==> src/rtl/lsu_pkg.sv <==
// Shared definitions for the load/store unit: funct3 access codes and FSM states.
package lsu_pkg;

    localparam logic [2:0] F3_B  = 3'b000;
    localparam logic [2:0] F3_H  = 3'b001;
    localparam logic [2:0] F3_W  = 3'b010;
    localparam logic [2:0] F3_BU = 3'b100;
    localparam logic [2:0] F3_HU = 3'b101;

    typedef enum logic [1:0] {
        IDLE = 2'd0,
        REQ  = 2'd1,
        DONE = 2'd2
    } state_t;

endpackage

==> src/rtl/lsu_align.sv <==
// Lane steering for the LSU: byte enables, store replication and load extraction/extension.
module lsu_align
    import lsu_pkg::*;
(
    input  logic [2:0]  funct3,
    input  logic [1:0]  offset,
    input  logic [31:0] store_data,
    input  logic [31:0] rdata,
    output logic [3:0]  be,
    output logic [31:0] wdata,
    output logic [31:0] load_ext
);

    logic [7:0]  lane_b;
    logic [15:0] lane_h;

    always_comb begin
        be    = 4'b1111;
        wdata = store_data;
        case (funct3[1:0])
            2'b00: begin
                be    = 4'b0001 << offset;
                wdata = {4{store_data[7:0]}};
            end
            2'b01: begin
                be    = 4'b0011 << offset;
                wdata = {2{store_data[15:0]}};
            end
            default: ;
        endcase
    end

    always_comb begin
        lane_b = rdata[7:0];
        case (offset)
            2'd1:    lane_b = rdata[15:8];
            2'd2:    lane_b = rdata[23:16];
            2'd3:    lane_b = rdata[31:24];
            default: lane_b = rdata[7:0];
        endcase
        lane_h = offset[1] ? rdata[31:16] : rdata[15:0];

        case (funct3)
            F3_B:    load_ext = {{24{lane_b[7]}}, lane_b};
            F3_BU:   load_ext = {24'd0, lane_b};
            F3_H:    load_ext = {{16{lane_h[15]}}, lane_h};
            F3_HU:   load_ext = {16'd0, lane_h};
            default: load_ext = rdata;
        endcase
    end

endmodule

==> src/rtl/lsu.sv <==
// Load/store unit: accepts one access per instruction, runs a ready/valid request to data
// memory with an optional timeout, and returns extended load data or a fault pulse.
module lsu
    import lsu_pkg::*;
#(
    parameter int TIMEOUT = 255,
    parameter int TW      = 8
) (
    input  logic        clk,
    input  logic        reset,
    input  logic        lsu_valid,
    input  logic        mem_read,
    input  logic        mem_write,
    input  logic [2:0]  funct3,
    input  logic [31:0] addr,
    input  logic [31:0] store_data,
    output logic        stall,
    output logic [31:0] load_data,
    output logic        load_valid,
    output logic        fault,
    output logic        dmem_req,
    output logic        dmem_we,
    output logic [31:0] dmem_addr,
    output logic [31:0] dmem_wdata,
    output logic [3:0]  dmem_be,
    input  logic        dmem_ready,
    input  logic [31:0] dmem_rdata
);

    localparam logic [TW-1:0] CNT_LAST = TW'((TIMEOUT == 0) ? 0 : TIMEOUT - 1);

    state_t        state;
    logic [TW-1:0] cnt;
    logic [2:0]    f3_q;
    logic [1:0]    off_q;
    logic [31:0]   sd_q;

    logic          f3_ok, misaligned, illegal, go, accept, bad, timeout_hit;
    logic [3:0]    be_c;
    logic [31:0]   load_ext;

    always_comb begin
        if (mem_write)
            f3_ok = (funct3 == F3_B) || (funct3 == F3_H) || (funct3 == F3_W);
        else
            f3_ok = (funct3 == F3_B) || (funct3 == F3_H) || (funct3 == F3_W) ||
                    (funct3 == F3_BU) || (funct3 == F3_HU);
        misaligned = ((funct3[1:0] == 2'b01) && addr[0]) ||
                     ((funct3[1:0] == 2'b10) && (addr[1:0] != 2'b00));
        illegal    = (mem_read & mem_write) | ~f3_ok | misaligned;
        // Both read and write high is not an access, but it is still reported as a fault.
        go         = (state == IDLE) & lsu_valid & (mem_read | mem_write);
        accept     = go & ~illegal;
        bad        = go & illegal;
    end

    assign timeout_hit = (TIMEOUT != 0) && (cnt == CNT_LAST);
    assign stall       = (state == REQ) | accept;

    lsu_align u_align (
        .funct3     (f3_q),
        .offset     (off_q),
        .store_data (sd_q),
        .rdata      (dmem_rdata),
        .be         (be_c),
        .wdata      (dmem_wdata),
        .load_ext   (load_ext)
    );

    // Enables come from held request fields; gating keeps them 0 whenever no request is out.
    assign dmem_be = dmem_req ? be_c : 4'b0000;

    // NOTE: all state updates use non-blocking assignments so every branch sees pre-edge values.
    always_ff @(posedge clk or posedge reset) begin
        if (reset) begin
            state      <= IDLE;
            cnt        <= '0;
            f3_q       <= '0;
            off_q      <= '0;
            sd_q       <= '0;
            dmem_req   <= 1'b0;
            dmem_we    <= 1'b0;
            dmem_addr  <= '0;
            load_data  <= '0;
            load_valid <= 1'b0;
            fault      <= 1'b0;
        end else begin
            load_valid <= 1'b0;
            fault      <= 1'b0;
            case (state)
                IDLE: begin
                    if (accept) begin
                        state     <= REQ;
                        cnt       <= '0;
                        dmem_req  <= 1'b1;
                        dmem_we   <= mem_write;
                        dmem_addr <= {addr[31:2], 2'b00};
                        f3_q      <= funct3;
                        off_q     <= addr[1:0];
                        sd_q      <= store_data;
                    end else if (bad) begin
                        fault     <= 1'b1;
                        load_data <= '0;
                    end
                end
                REQ: begin
                    if (dmem_ready) begin
                        state      <= DONE;
                        dmem_req   <= 1'b0;
                        dmem_we    <= 1'b0;
                        load_valid <= ~dmem_we;
                        if (!dmem_we)
                            load_data <= load_ext;
                    end else if (timeout_hit) begin
                        state     <= IDLE;
                        dmem_req  <= 1'b0;
                        dmem_we   <= 1'b0;
                        fault     <= 1'b1;
                        load_data <= '0;
                    end else begin
                        cnt <= cnt + 1'b1;
                    end
                end
                DONE:    state <= IDLE;
                default: state <= IDLE;
            endcase
        end
    end

endmodule

==> config.mk <==
export PLATFORM = asap7
export DESIGN_NAME = lsu
export DESIGN_NICKNAME = d
export VERILOG_FILES = /design/src/rtl/lsu_pkg.sv /design/src/rtl/lsu_align.sv /design/src/rtl/lsu.sv
export SDC_FILE = /design/constraint.sdc
export NUM_CORES = 1
export LEC_CHECK = 0
export BUFFER_PORTS_ARGS = -buffer_cell BUFx2_ASAP7_75t_R
export CELL_PAD_IN_SITES_DETAIL_PLACEMENT = 1
export CELL_PAD_IN_SITES_GLOBAL_PLACEMENT = 2
export CORE_UTILIZATION = 38
export CORNER = TC
export DETAILED_ROUTE_END_ITERATION = 6
export PLACE_DENSITY_LB_ADDON = 0.1
export SLEW_MARGIN = 20
export SYNTH_ARGS = -nofsm -noshare
export SYNTH_HDL_FRONTEND = slang
export SYNTH_HIERARCHICAL = 1
export SYNTH_MINIMUM_KEEP_SIZE = 0
export SYNTH_SLANG_ARGS = --single-unit
export TNS_END_PERCENT = 100
==> constraint.sdc <==
# times in ps, capacitances in fF
create_clock -name clk -period 970 [get_ports clk]
set_input_delay 194 -clock clk [delete_from_list [all_inputs] [get_ports clk]]
set_output_delay 194 -clock clk [all_outputs]
set_load 3 [all_outputs]
# Word-level counts from Yosys, hierarchy flattened
# Cells that the tools add are included.
[totals]
register_bits = 113
input_bits = 105
output_inout_bits = 105
[op_classes]
addsub = 1
n_eq_ne = 22
shifts = 2
mux = 34
bitwise = 12
reduce_logical = 18
[op_table]
columns = ["op", "n"]
rows = [
  ["32-bit two-way mux", 5],
  ["32-bit case mux with 2 select lines", 2],
  ["32-bit case mux with 4 select lines", 1],
  ["8-bit two-way mux", 3],
  ["8-bit case mux with 3 select lines", 1],
  ["16-bit two-way mux", 1],
  ["8-bit case mux with 2 select lines", 1],
  ["3-bit equality test, second input constant", 4],
  ["1-bit two-way mux", 11],
  ["2-bit inequality test, second input constant", 5],
  ["8-bit by 1-bit adder with 8-bit output, second input constant", 1],
  ["2-bit by 1-bit equality test with 1-bit output, second input constant", 4],
  ["8-bit equality test, second input constant", 1],
  ["4-bit case mux with 2 select lines", 1],
  ["2-bit equality test, second input constant", 3],
  ["3-bit by 1-bit equality test with 1-bit output, second input constant", 2],
  ["3-bit logical NOT", 2],
  ["2-bit two-way mux", 3],
  ["3-bit inequality test, second input constant", 2],
  ["1-bit case mux with 2 select lines", 3],
  ["1-bit AND", 5],
  ["1-bit logical OR", 5],
  ["5-bit AND reduction", 1],
  ["2-bit logical NOT", 2],
  ["other kinds (12)", 20],
]

# Longest topological paths before layout
# Gate-level depths: netlist of the first run.
[depth]
word_depth = 13
mapped_depth = 9

# By module
# Netlist of the first run, hierarchy kept.
[by_module_without_submodules]
columns = ["module", "n_inst", "cells_each", "area_per_inst_um2"]
rows = [
  ["lsu", 1, 559, 85.031],
  ["lsu_align", 1, 189, 19.304],
]

# Worst setup path before layout of the first run
# Ideal clock, no wire load.
[synth_path]
path_type = "input to output"
startpoint = "input funct3[2]"
endpoint = "output stall"
t_arrival_ps = 355.1
setup_slack_ps = 420.9
path_stages = 6
n_path_buf = 2
cell_sequence = "OR3x1 > AO221x1 > BUFx6f > OR2x2 > BUFx2 > NAND2x1"
[synth_via]
elab_chain_len = 12
word_cells_on_any_way = 16
classes_between = "eq/ne (4); mux (1); bitwise (6); reduce/logical (5)"
[synth_rtl]
columns = ["element", "line", "source"]
rows = [
  ["start, declared", "lsu.sv:14", "input logic [2:0] funct3,"],
  ["3-bit by 1-bit equality test with 1-bit output or 3-bit logical NOT (tied branches)", "lsu.sv:44, lsu.sv:46", ""],
  ["1-bit logical OR (2 in series)", "lsu.sv:44, lsu.sv:46", ""],
  ["1-bit logical OR", "lsu.sv:46", "f3_ok = (funct3 == F3_B) || (funct3 == F3_H) || (funct3 == F3_W) ||"],
  ["1-bit logical OR", "lsu.sv:47", "(funct3 == F3_BU) || (funct3 == F3_HU);"],
  ["1-bit two-way mux *", "lsu.sv:43", "if (mem_write)"],
  ["1-bit inverter *", "lsu.sv:50", "illegal = (mem_read & mem_write) | ~f3_ok | misaligned;"],
  ["1-bit bitwise OR * (2 in series)", "lsu.sv:50", ""],
  ["1-bit inverter *", "lsu.sv:53", "accept = go & ~illegal;"],
  ["1-bit AND *", "lsu.sv:53", ""],
  ["1-bit bitwise OR *", "lsu.sv:58", "assign stall = (state == REQ) | accept;"],
  ["end, declared", "lsu.sv:17", "output logic stall,"],
]
# Every way passes the cells marked *; elsewhere a longest branch is shown, timed or not.

# Worst setup path in the final report of the first run
[layout_path]
startpoint = "register state[0]"
endpoint = "output stall"
[layout_via]
elab_chain_len = 5
word_cells_on_any_way = 6
classes_between = "eq/ne (1); bitwise (4); reduce/logical (1)"
[layout_rtl]
columns = ["element", "line", "source"]
rows = [
  ["start, declared", "lsu.sv:32", "state_t state;"],
  ["start signal, assigned", "lsu.sv:76", "state <= IDLE;"],
  ["start signal, assigned", "lsu.sv:93", "state <= REQ;"],
  ["start signal, assigned", "lsu.sv:108", "state <= DONE;"],
  ["2-bit logical NOT", "lsu.sv:52", "go = (state == IDLE) & lsu_valid & (mem_read | mem_write);"],
  ["1-bit AND (2 in series)", "lsu.sv:52", ""],
  ["1-bit AND", "lsu.sv:53", ""],
  ["1-bit bitwise OR *", "lsu.sv:58", ""],
]
# Marks and branches as above.

==> results of run 1 <==
-- layer usage --
| metal | global-route usage [%] | wire, um | up-vias | share of wire [%] |
|---|---|---|---|---|
| M1 | - | - | 3009 | - |
| M2 | 22.6 | 1150 | 4650 | 41 |
| M3 | 19.3 | 1330 | 462 | 47 |
| M4 | 3.32 | 214 | 145 | 7.6 |
| M5 | 3.39 | 132 | 0 | 4.7 |
| M6 | 0 | 0 | 0 | 0 |
| M7 | 0 | 0 | - | 0 |
-- power groups by stage --
stage	Combinational, mW	Clock, mW	Sequential (mW)
after floorplan	0.246	0	0.186
after global placement	0.314	0	0.188
after detailed placement	0.314	0	0.189
after CTS	0.316	0.160	0.186
after global routing	0.329	0.166	0.187
final	0.314	0.159	0.185
-- cell families (layout without fill, tap and decap cells) --
logic type,Yosys count,count (layout),synth area share [%]
AOI/OAI and AO/OA,246,246,30.8
xor gates and xnor gates,1,1,0.154
and+or+nand+nor,196,196,17.1
DFF,113,113,41.1
buffers and inverters,190,368,10.8
other,2,115,0.0838
-- registers in the layout (all words and copies together), names as in the netlist --
name,count
f3_q,3
state,2
off_q,2
dmem_req,1
dmem_addr,30
load_valid,1
load_data,32
sd_q,32
dmem_we,1
fault,1
cnt,8
-- cell usage after synthesis, drive strengths merged --
cell type	instances	share of area, %
AND2	89	7.6
AND3	9	0.75
AND4	1	0.11
AND5	2	0.39
AO21	55	4.6
AO211	35	7.8
AO22	4	0.50
AO221	28	4.1
AO222	3	0.50
AO31	3	0.67
AO32	2	0.22
AO33	1	0.14
AOI221	1	0.20
BUF	72	5.8
DFFASRHQN	113	41
INV	118	5.0
NAND2	4	0.34
NOR2	5	0.48
NOR3	1	0.15
OA21	70	6.8
OA211	38	4.2
OA221	1	0.22
OA31	1	0.21
OAI21	4	0.45
OR2	8	0.67
OR3	72	6.0
OR4	3	0.29
OR5	2	0.22
TIEHI	1	0.042
TIELO	1	0.042
XOR2	1	0.15
-- how the worst min path moves through the flow --
stage | from | endpoint | slack (ps)
after floorplan | sd_q[16] | sd_q[16] | 70
after global placement | sd_q[20] | sd_q[20] | 72
after detailed placement | sd_q[26] | sd_q[26] | 72
after CTS | sd_q[19] | sd_q[19] | 72
after global routing | sd_q[24] | sd_q[24] | 73
final | sd_q[27] | sd_q[27] | 71
-- through the flow --
step	power (mW)	setup WS, ps
after floorplan	0.432	421
after CTS	0.662	233
final	0.658	351
after global placement	0.502	315
after detailed placement	0.503	310
after global routing	0.682	331
-- worst reg2reg max path, delay by kind of cell, from the launching register on --
family | cells | stage delay [ps]
and+or+nand+nor | 2 | 75
DFF | 1 | 140
buffers and inverters | 3 | 117
AOI/OAI and AO/OA | 2 | 133
-- area by class of cell --
type                    instances  area (sq um)  share of cell area, %
flip-flops and latches        113          42.8                   33.0
clock inverters                14          2.73                   2.10
repair buffers                218          16.6                   12.8
inverters                     118          5.26                   4.06
tie cells                     115          5.03                   3.88
multi-input cells             443          50.1                   38.7
well taps                     122          3.56                   2.74
clock buffers                  18          3.54                   2.73
-- cells in the final DEF (no fill, tap or decap), types with 3 or more instances in the layout --
master	Yosys	final
OR4x1	3	3
OAI21x1	4	4
NOR2x1	4	4
BUFx10	0	16
CKINVDCx5p33	0	4
AO221x1	12	11
AO21x1	55	55
AO221x2	16	17
BUFx3	8	7
AO31x2	3	3
AO211x2	35	35
BUFx2	55	207
TIEHIx1	1	113
NAND2x1	4	4
OA21x2	70	70
OR2x2	8	8
OA211x2	38	38
AND3x1	9	9
INVx3	0	3
AND2x4	3	3
DFFASRHQNx1	113	113
INVx4	0	3
OR3x1	72	72
INVx1	116	115
AO222x2	3	3
AO22x1	4	4
AND2x2	86	86
==> results.json, run 1 <==
{
  "outcome": "complete, no violations",
  "ir_drop_uv": 1730,
  "tightest_slew_ps": 237,
  "ctsHoldBuffers": 0,
  "diodes": 0,
  "r2r_start": "state[0]",
  "cts_buffers": 17,
  "drtAntennaViolNets": 0,
  "holdCritPathClass": "reg -> reg",
  "seq_power_share_pct": 28.2,
  "path_clk_slew_ps": 16,
  "drtIter0Drc": 219,
  "fill_cells": 1865,
  "cp.depth": 5,
  "yosysUniqueCellTypes": 41,
  "die_h_um": 18.6,
  "io_pins": 210,
  "r2r_end": "sd_q[11]",
  "whs_ps": 71.4,
  "grt_max_degree": 72,
  "fmax_mhz": 1620,
  "totalWireLength_mm": 2.83,
  "die_area_sq_um": 345,
  "layout-area-overhead-vs-synth_pct": 24.3,
  "grt_pass1_wl_mm": 4.24,
  "fin_crit_ps": 619,
  "intPower_mw": 0.402,
  "power_frac_comb_pct": 47.7,
  "cts_tree": "done",
  "vias_per_cell": 7.12,
  "post-route-period-util_pct": 63.8,
  "hold_viol_final": 0,
  "ys_ff_latch": 113,
  "cts_setup_buffers": 0,
  "start_util_pct": 38.3,
  "criticalPathCategory": "reg -> out",
  "hold_path_depth": 2,
  "fin_setup_tns_ps": 0,
  "drc": 0,
  "nets": 1131,
  "rr_worst_depth": 7,
  "syn_area_sq_um": 104,
  "cp-startpoint": "state[0]",
  "setup_viol": 0,
  "stdcell_count": 1161,
  "clockBufferDepth": 2,
  "finClkSkew_ps": 5.56,
  "clock-root-buffer": "BUFx4",
  "path_common_cell": "NAND2x1",
  "post_drt_wl_per_cell_um": 2.44,
  "post-route-util_pct": 47.6,
  "avgSynthCellArea_sq_um": 0.139,
  "clock_sinks": 113,
  "post_cts_resized": 0,
  "cp.arrival_ps": 425,
  "chipWidth_um": 18.6,
  "cts_max_level": 4,
  "yosys_warnings": 33,
  "cp_slowest_cell": "DFFASRHQNx1",
  "r2r_slack_ps": 498,
  "p_per_area_nw_per_um2": 5070,
  "slew_headroom_pct": 26.1,
  "gp_congestion": 0.567,
  "num_rows": 61,
  "ys_seq_area_share_pct": 41.1,
  "design_area_sq_um": 130,
  "placed_area_sq_um": 123,
  "core_area_sq_um": 272,
  "cp.required_ps": 776,
  "detail_route.first_pass.iterations": 5,
  "path_buf_inv": 1,
  "clock_latency_ps": 84,
  "rsz0062_at_grt": "false",
  "grt_overflow": 0,
  "cp_top_family": "flip-flops",
  "dpl.cell_count": 1127,
  "cp-end-kind": "output port",
  "p_leak_nw": 94.2,
  "maxCapViolCount": 0,
  "netSwitchingPower_mw": 0.256,
  "synth_cells": 748,
  "hpwlAfterDp_mm": 2.03,
  "p_sw_share_pct": 38.9,
  "gr-usage-all-layers_pct": 9.86,
  "start_kind": "flop",
  "grt_pass1_vias": 7691,
  "cp-endpoint": "stall",
  "io_buffer_count": 207,
  "vias": 8266,
  "final_max_slew_viol_count": 0,
  "cp_cell_sequence": "OA211x2 -> NAND2x1 -> OR2x2 -> NAND2x1 -> BUFx2",
  "clkPwrFrac_pct": 24.1,
  "drive_gt1_share_pct": 50.3,
  "cp_max_fo": 38,
  "cpPeakStageDelay_ps": 140
}
Power figures use the tool's default switching activity.
==> inputs of run 2 (changes only) <==
--- a/config.mk
+++ b/config.mk
@@ -8,7 +8,7 @@
 export BUFFER_PORTS_ARGS = -buffer_cell BUFx2_ASAP7_75t_R
 export CELL_PAD_IN_SITES_DETAIL_PLACEMENT = 1
 export CELL_PAD_IN_SITES_GLOBAL_PLACEMENT = 2
-export CORE_UTILIZATION = 38
+export CORE_UTILIZATION = 35
 export CORNER = TC
 export DETAILED_ROUTE_END_ITERATION = 6
 export PLACE_DENSITY_LB_ADDON = 0.1
==> constraint.sdc (replaced) <==
# times in ps, capacitances in fF
create_clock -name clk -period 573 [get_ports clk]
set_input_delay 114.6 -clock clk [delete_from_list [all_inputs] [get_ports clk]]
set_output_delay 114.6 -clock clk [all_outputs]
set_load 3 [all_outputs]
==> results.json, run 2 (same netlist as run 1, synthesis figures left out) <==
{
  "cp.arrival_ps": 383,
  "rsz0062_at_grt": "false",
  "placed_area_sq_um": 123,
  "cp-end-kind": "output port",
  "p_per_area_nw_per_um2": 8730,
  "gp_congestion": 0.555,
  "criticalPathCategory": "reg -> out",
  "grt_pass1_vias": 7871,
  "detail_route.first_pass.iterations": 6,
  "core_area_sq_um": 293,
  "fmax_mhz": 2010,
  "io_pins": 210,
  "maxCapViolCount": 0,
  "biggestRegsByFlops": "load_data: 32 flops, sd_q: 32 flops, dmem_addr: 30 flops",
  "layout-area-overhead-vs-synth_pct": 23.1,
  "path_buf_inv": 2,
  "grt_pass1_wl_mm": 4.27,
  "chipWidth_um": 19.3,
  "dpl.cell_count": 1134,
  "cp_cell_sequence": "INVx1 -> NOR2x1 -> AND2x2 -> AO21x1 -> BUFx2",
  "fin_setup_tns_ps": 0,
  "post-route-period-util_pct": 86.9,
  "drtIter0Drc": 232,
  "ir_drop_uv": 2320,
  "clock_sinks": 113,
  "layout_commonest_cell": "BUFx2",
  "cts_tree": "done",
  "cts_buffers": 17,
  "start_kind": "flop",
  "final_max_slew_viol_count": 0,
  "cts_max_level": 4,
  "die_area_sq_um": 371,
  "gr-usage-all-layers_pct": 9.33,
  "cp_top_family": "simple AND/OR/NAND/NOR gates",
  "fin_ws_ps": 75.3,
  "holdCritPathClass": "in -> async",
  "fin_crit_ps": 498,
  "finClkSkew_ps": 6.04,
  "outcome": "complete, no violations",
  "hold_viol_final": 0,
  "vias_per_cell": 7.05,
  "p_leak_nw": 93.5,
  "die_h_um": 19.3,
  "clockBufferDepth": 2,
  "io_buffer_count": 207,
  "totalWireLength_mm": 2.82,
  "cp_slowest_cell": "NOR2x1",
  "vias": 8216,
  "ctsHoldBuffers": 0,
  "cts_setup_buffers": 0,
  "post_drt_wl_per_cell_um": 2.42,
  "slew_headroom_pct": 31.9,
  "drtAntennaViolNets": 0,
  "whs_ps": 54.9,
  "path_clk_slew_ps": 15,
  "pre_cts_slack_ps": 140,
  "design_area_sq_um": 128,
  "hpwlAfterDp_mm": 2.03,
  "tightest_slew_ps": 218,
  "clock-root-buffer": "BUFx4",
  "cpPeakStageDelay_ps": 80,
  "setup_viol": 0,
  "nets": 1132,
  "final_cell_mix": "207 x BUFx2, 115 x INVx1, 113 x DFFASRHQNx1, 113 x TIEHIx1, 86 x AND2x2",
  "cp_max_fo": 20,
  "stdcell_count": 1166,
  "start_util_pct": 35.6,
  "grt_max_degree": 84,
  "diodes": 0,
  "num_rows": 63,
  "drc": 0,
  "grt_overflow": 0,
  "drive_gt1_share_pct": 50.4,
  "cp.required_ps": 458,
  "clock_latency_ps": 85,
  "post_cts_resized": 0
}
==> run 2: worst paths after layout <==
path	startpoint	endpoint	slack (ps)	depth (start not counted)
hold / removal	reset	cnt[4]	55	2
max in group asynchronous	reset	load_data[7]	366	3
setup / recovery	f3_q[0]	dmem_wdata[15]	75	5
min in group clk	dmem_ready	state[1]	60	2
setup reg to reg	f3_q[0]	load_data[9]	168	7
hold reg to reg	sd_q[22]	sd_q[22]	71	2
==> run 2: routing by layer <==
layer	routed length (um)	vias up	GRT usage [%]
M1	-	3011	-
M2	1160	4616	21.4
M3	1310	455	18.0
M4	223	132	3.28
M5	133	2	3.25
M6	0	0	0
M7	0	-	0
==> run 2: worst register-to-register path: stages (launching register included) <==
cell and delay (ps):
DFFASRHQNx1 56, INVx1 68, NOR2x1 82, AND2x4 50
OA211x2 55, AO221x1 38, AND2x2 23, AO211x2 24
==> run 2: layout make-up <==
type	instances	area, sq um
clock buffer	23	4.51
fill	1952	165
inverter	118	5.26
tie	115	5.03
multi-input combinational	443	50.1
tap	126	3.67
clock inverter	9	0.831
timing repair buffer	219	16.2
sequential	113	42.8
==> run 2: stage by stage <==
step	util, %	power, mW
6_report	43.8	1.12
5_1_grt	43.8	1.16
4_1_cts	43.8	1.13
3_5_place_dp	42.0	0.852
3_3_place_gp	42.0	0.851
2_1_floorplan	-	0.732
==> run 2: power by group <==
part	switching, mW	internal [mW]
combinational	0.284	0.247
sequential	0.0219	0.291
clock	0.109	0.169
total	0.415	0.706
==> inputs of run 3 (changes only) <==
--- a/config.mk
+++ b/config.mk
@@ -11,7 +11,7 @@
 export CORE_UTILIZATION = 35
 export CORNER = TC
 export DETAILED_ROUTE_END_ITERATION = 6
-export PLACE_DENSITY_LB_ADDON = 0.1
+export PLACE_DENSITY_LB_ADDON = 0.05
 export SLEW_MARGIN = 20
 export SYNTH_ARGS = -nofsm -noshare
 export SYNTH_HDL_FRONTEND = slang
==> results.json, run 3 (same netlist as run 1, synthesis figures left out) <==
{
  "start_util_pct": 35.6,
  "cp-startpoint": "f3_q[0]",
  "outcome": "complete, no violations",
  "r2r_start": "f3_q[0]",
  "cpPeakStageDelay_ps": 85,
  "fill_cells": 1942,
  "diodes": 0,
  "stdcell_count": 1166,
  "ir_drop_uv": 2370,
  "multi_input_area_sq_um": 50.1,
  "seqCellArea_sq_um": 42.8,
  "biggestRegsByFlops": "load_data: 32 flops, sd_q: 32 flops, dmem_addr: 30 flops",
  "p_per_area_nw_per_um2": 8630,
  "cp-end-kind": "output port",
  "fin_setup_tns_ps": 0,
  "final_cell_mix": "208 x BUFx2, 115 x INVx1, 113 x DFFASRHQNx1, 113 x TIEHIx1, 86 x AND2x2",
  "r2r_end": "load_data[15]",
  "start_kind": "flop",
  "chipWidth_um": 19.3,
  "drc": 0,
  "post-route-period-util_pct": 88.4,
  "cp.depth": 5,
  "pre_cts_slack_ps": 133,
  "core_area_sq_um": 293,
  "grt_pass1_vias": 7654,
  "drive_gt1_share_pct": 50.4,
  "drtAntennaViolNets": 0,
  "finClkSkew_ps": 6.43,
  "rsz0062_at_grt": "false",
  "tightest_slew_ps": 218,
  "cts_buffers": 17,
  "maxCapViolCount": 0,
  "rr_worst_depth": 7,
  "fin_ws_ps": 66.2,
  "p_leak_nw": 94.1,
  "die_area_sq_um": 371,
  "grt_max_degree": 82,
  "grt_overflow": 0,
  "placed_area_sq_um": 123,
  "whs_ps": 28.3,
  "clock_latency_ps": 86,
  "layout-area-overhead-vs-synth_pct": 23.4,
  "vias": 8067,
  "criticalPathCategory": "reg -> out",
  "hpwlAfterDp_mm": 2.02,
  "cts_tree": "done",
  "path_buf_inv": 2,
  "detail_route.first_pass.iterations": 4,
  "num_rows": 63,
  "post-route-util_pct": 43.9,
  "nets": 1134,
  "dpl.cell_count": 1134,
  "drtIter0Drc": 288,
  "post_cts_resized": 0,
  "path_clk_slew_ps": 15,
  "grt_pass1_wl_mm": 4.29,
  "gr-usage-all-layers_pct": 9.44,
  "die_h_um": 19.3,
  "cts_max_level": 4,
  "clock-root-buffer": "BUFx4",
  "clock_sinks": 113,
  "totalWireLength_mm": 2.87,
  "holdCritPathClass": "in -> async",
  "post_drt_wl_per_cell_um": 2.46,
  "hold_viol_final": 0,
  "design_area_sq_um": 129,
  "layout_commonest_cell": "BUFx2",
  "r2r_slack_ps": 161,
  "cp_slowest_cell": "NOR2x1",
  "cts_setup_buffers": 0,
  "io_buffer_count": 207,
  "io_pins": 210,
  "gp_congestion": 0.562,
  "cp_max_fo": 20,
  "cp_cell_sequence": "INVx1 -> NOR2x1 -> AND2x2 -> AO21x1 -> BUFx2",
  "fin_crit_ps": 507,
  "cp.required_ps": 458,
  "clockBufferDepth": 2,
  "p_total_mw": 1.11,
  "cp_top_family": "simple AND/OR/NAND/NOR gates",
  "setup_viol": 0,
  "ctsHoldBuffers": 0,
  "fmax_mhz": 1970,
  "final_max_slew_viol_count": 0,
  "slew_headroom_pct": 31.8,
  "cp-endpoint": "dmem_wdata[9]",
  "cp.arrival_ps": 392,
  "vias_per_cell": 6.92
}
run 3: cell types whose count changed in the layout (fill, tap and decap cells not counted), sizes merged:
cell,previous run,this run
BUF,242,244
INV,127,125
run 3: area by class of cell:
cell class / count / share of cell area [%]
Multi-Input combinational cell: 443 / 38.9
Tap cell: 126 / 2.85
Clock inverter: 7 / 0.453
Inverter: 118 / 4.09
Tie cell: 115 / 3.91
Clock buffer: 23 / 3.42
Sequential cell: 113 / 33.3
Timing Repair Buffer: 221 / 13.1
run 3: worst min path at each step:
| stage | slack, ps | end | cells after the start | startpoint |
|---|---|---|---|---|
| floorplan | 70 | sd_q[16] | 2 | sd_q[16] |
| global route | 24 | cnt[1] | 2 | reset |
| CTS | 57 | state[1] | 2 | dmem_ready |
| finish | 28 | cnt[1] | 2 | reset |
| global placement | 72 | sd_q[29] | 2 | sd_q[29] |
| detailed placement | 72 | sd_q[18] | 2 | sd_q[18] |
run 3: power breakdown:
| part | internal, mW | total (mW) | leakage, nW | switching [mW] |
|---|---|---|---|---|
| sequential | 0.291 | 0.312 | 19.4 | 0.0217 |
| clock | 0.162 | 0.266 | 7.16 | 0.104 |
| combinational | 0.249 | 0.532 | 67.5 | 0.284 |
| total | 0.701 | 1.11 | 94.1 | 0.409 |
run 3: layer usage:
metal | up-vias | routed length, um | GRT usage (%)
M7 | - | 0 | 0
M6 | 0 | 0 | 0
M5 | 0 | 162 | 3.72
M4 | 141 | 310 | 4.28
M3 | 476 | 1290 | 17.6
M2 | 4437 | 1100 | 21.0
M1 | 3013 | - | -
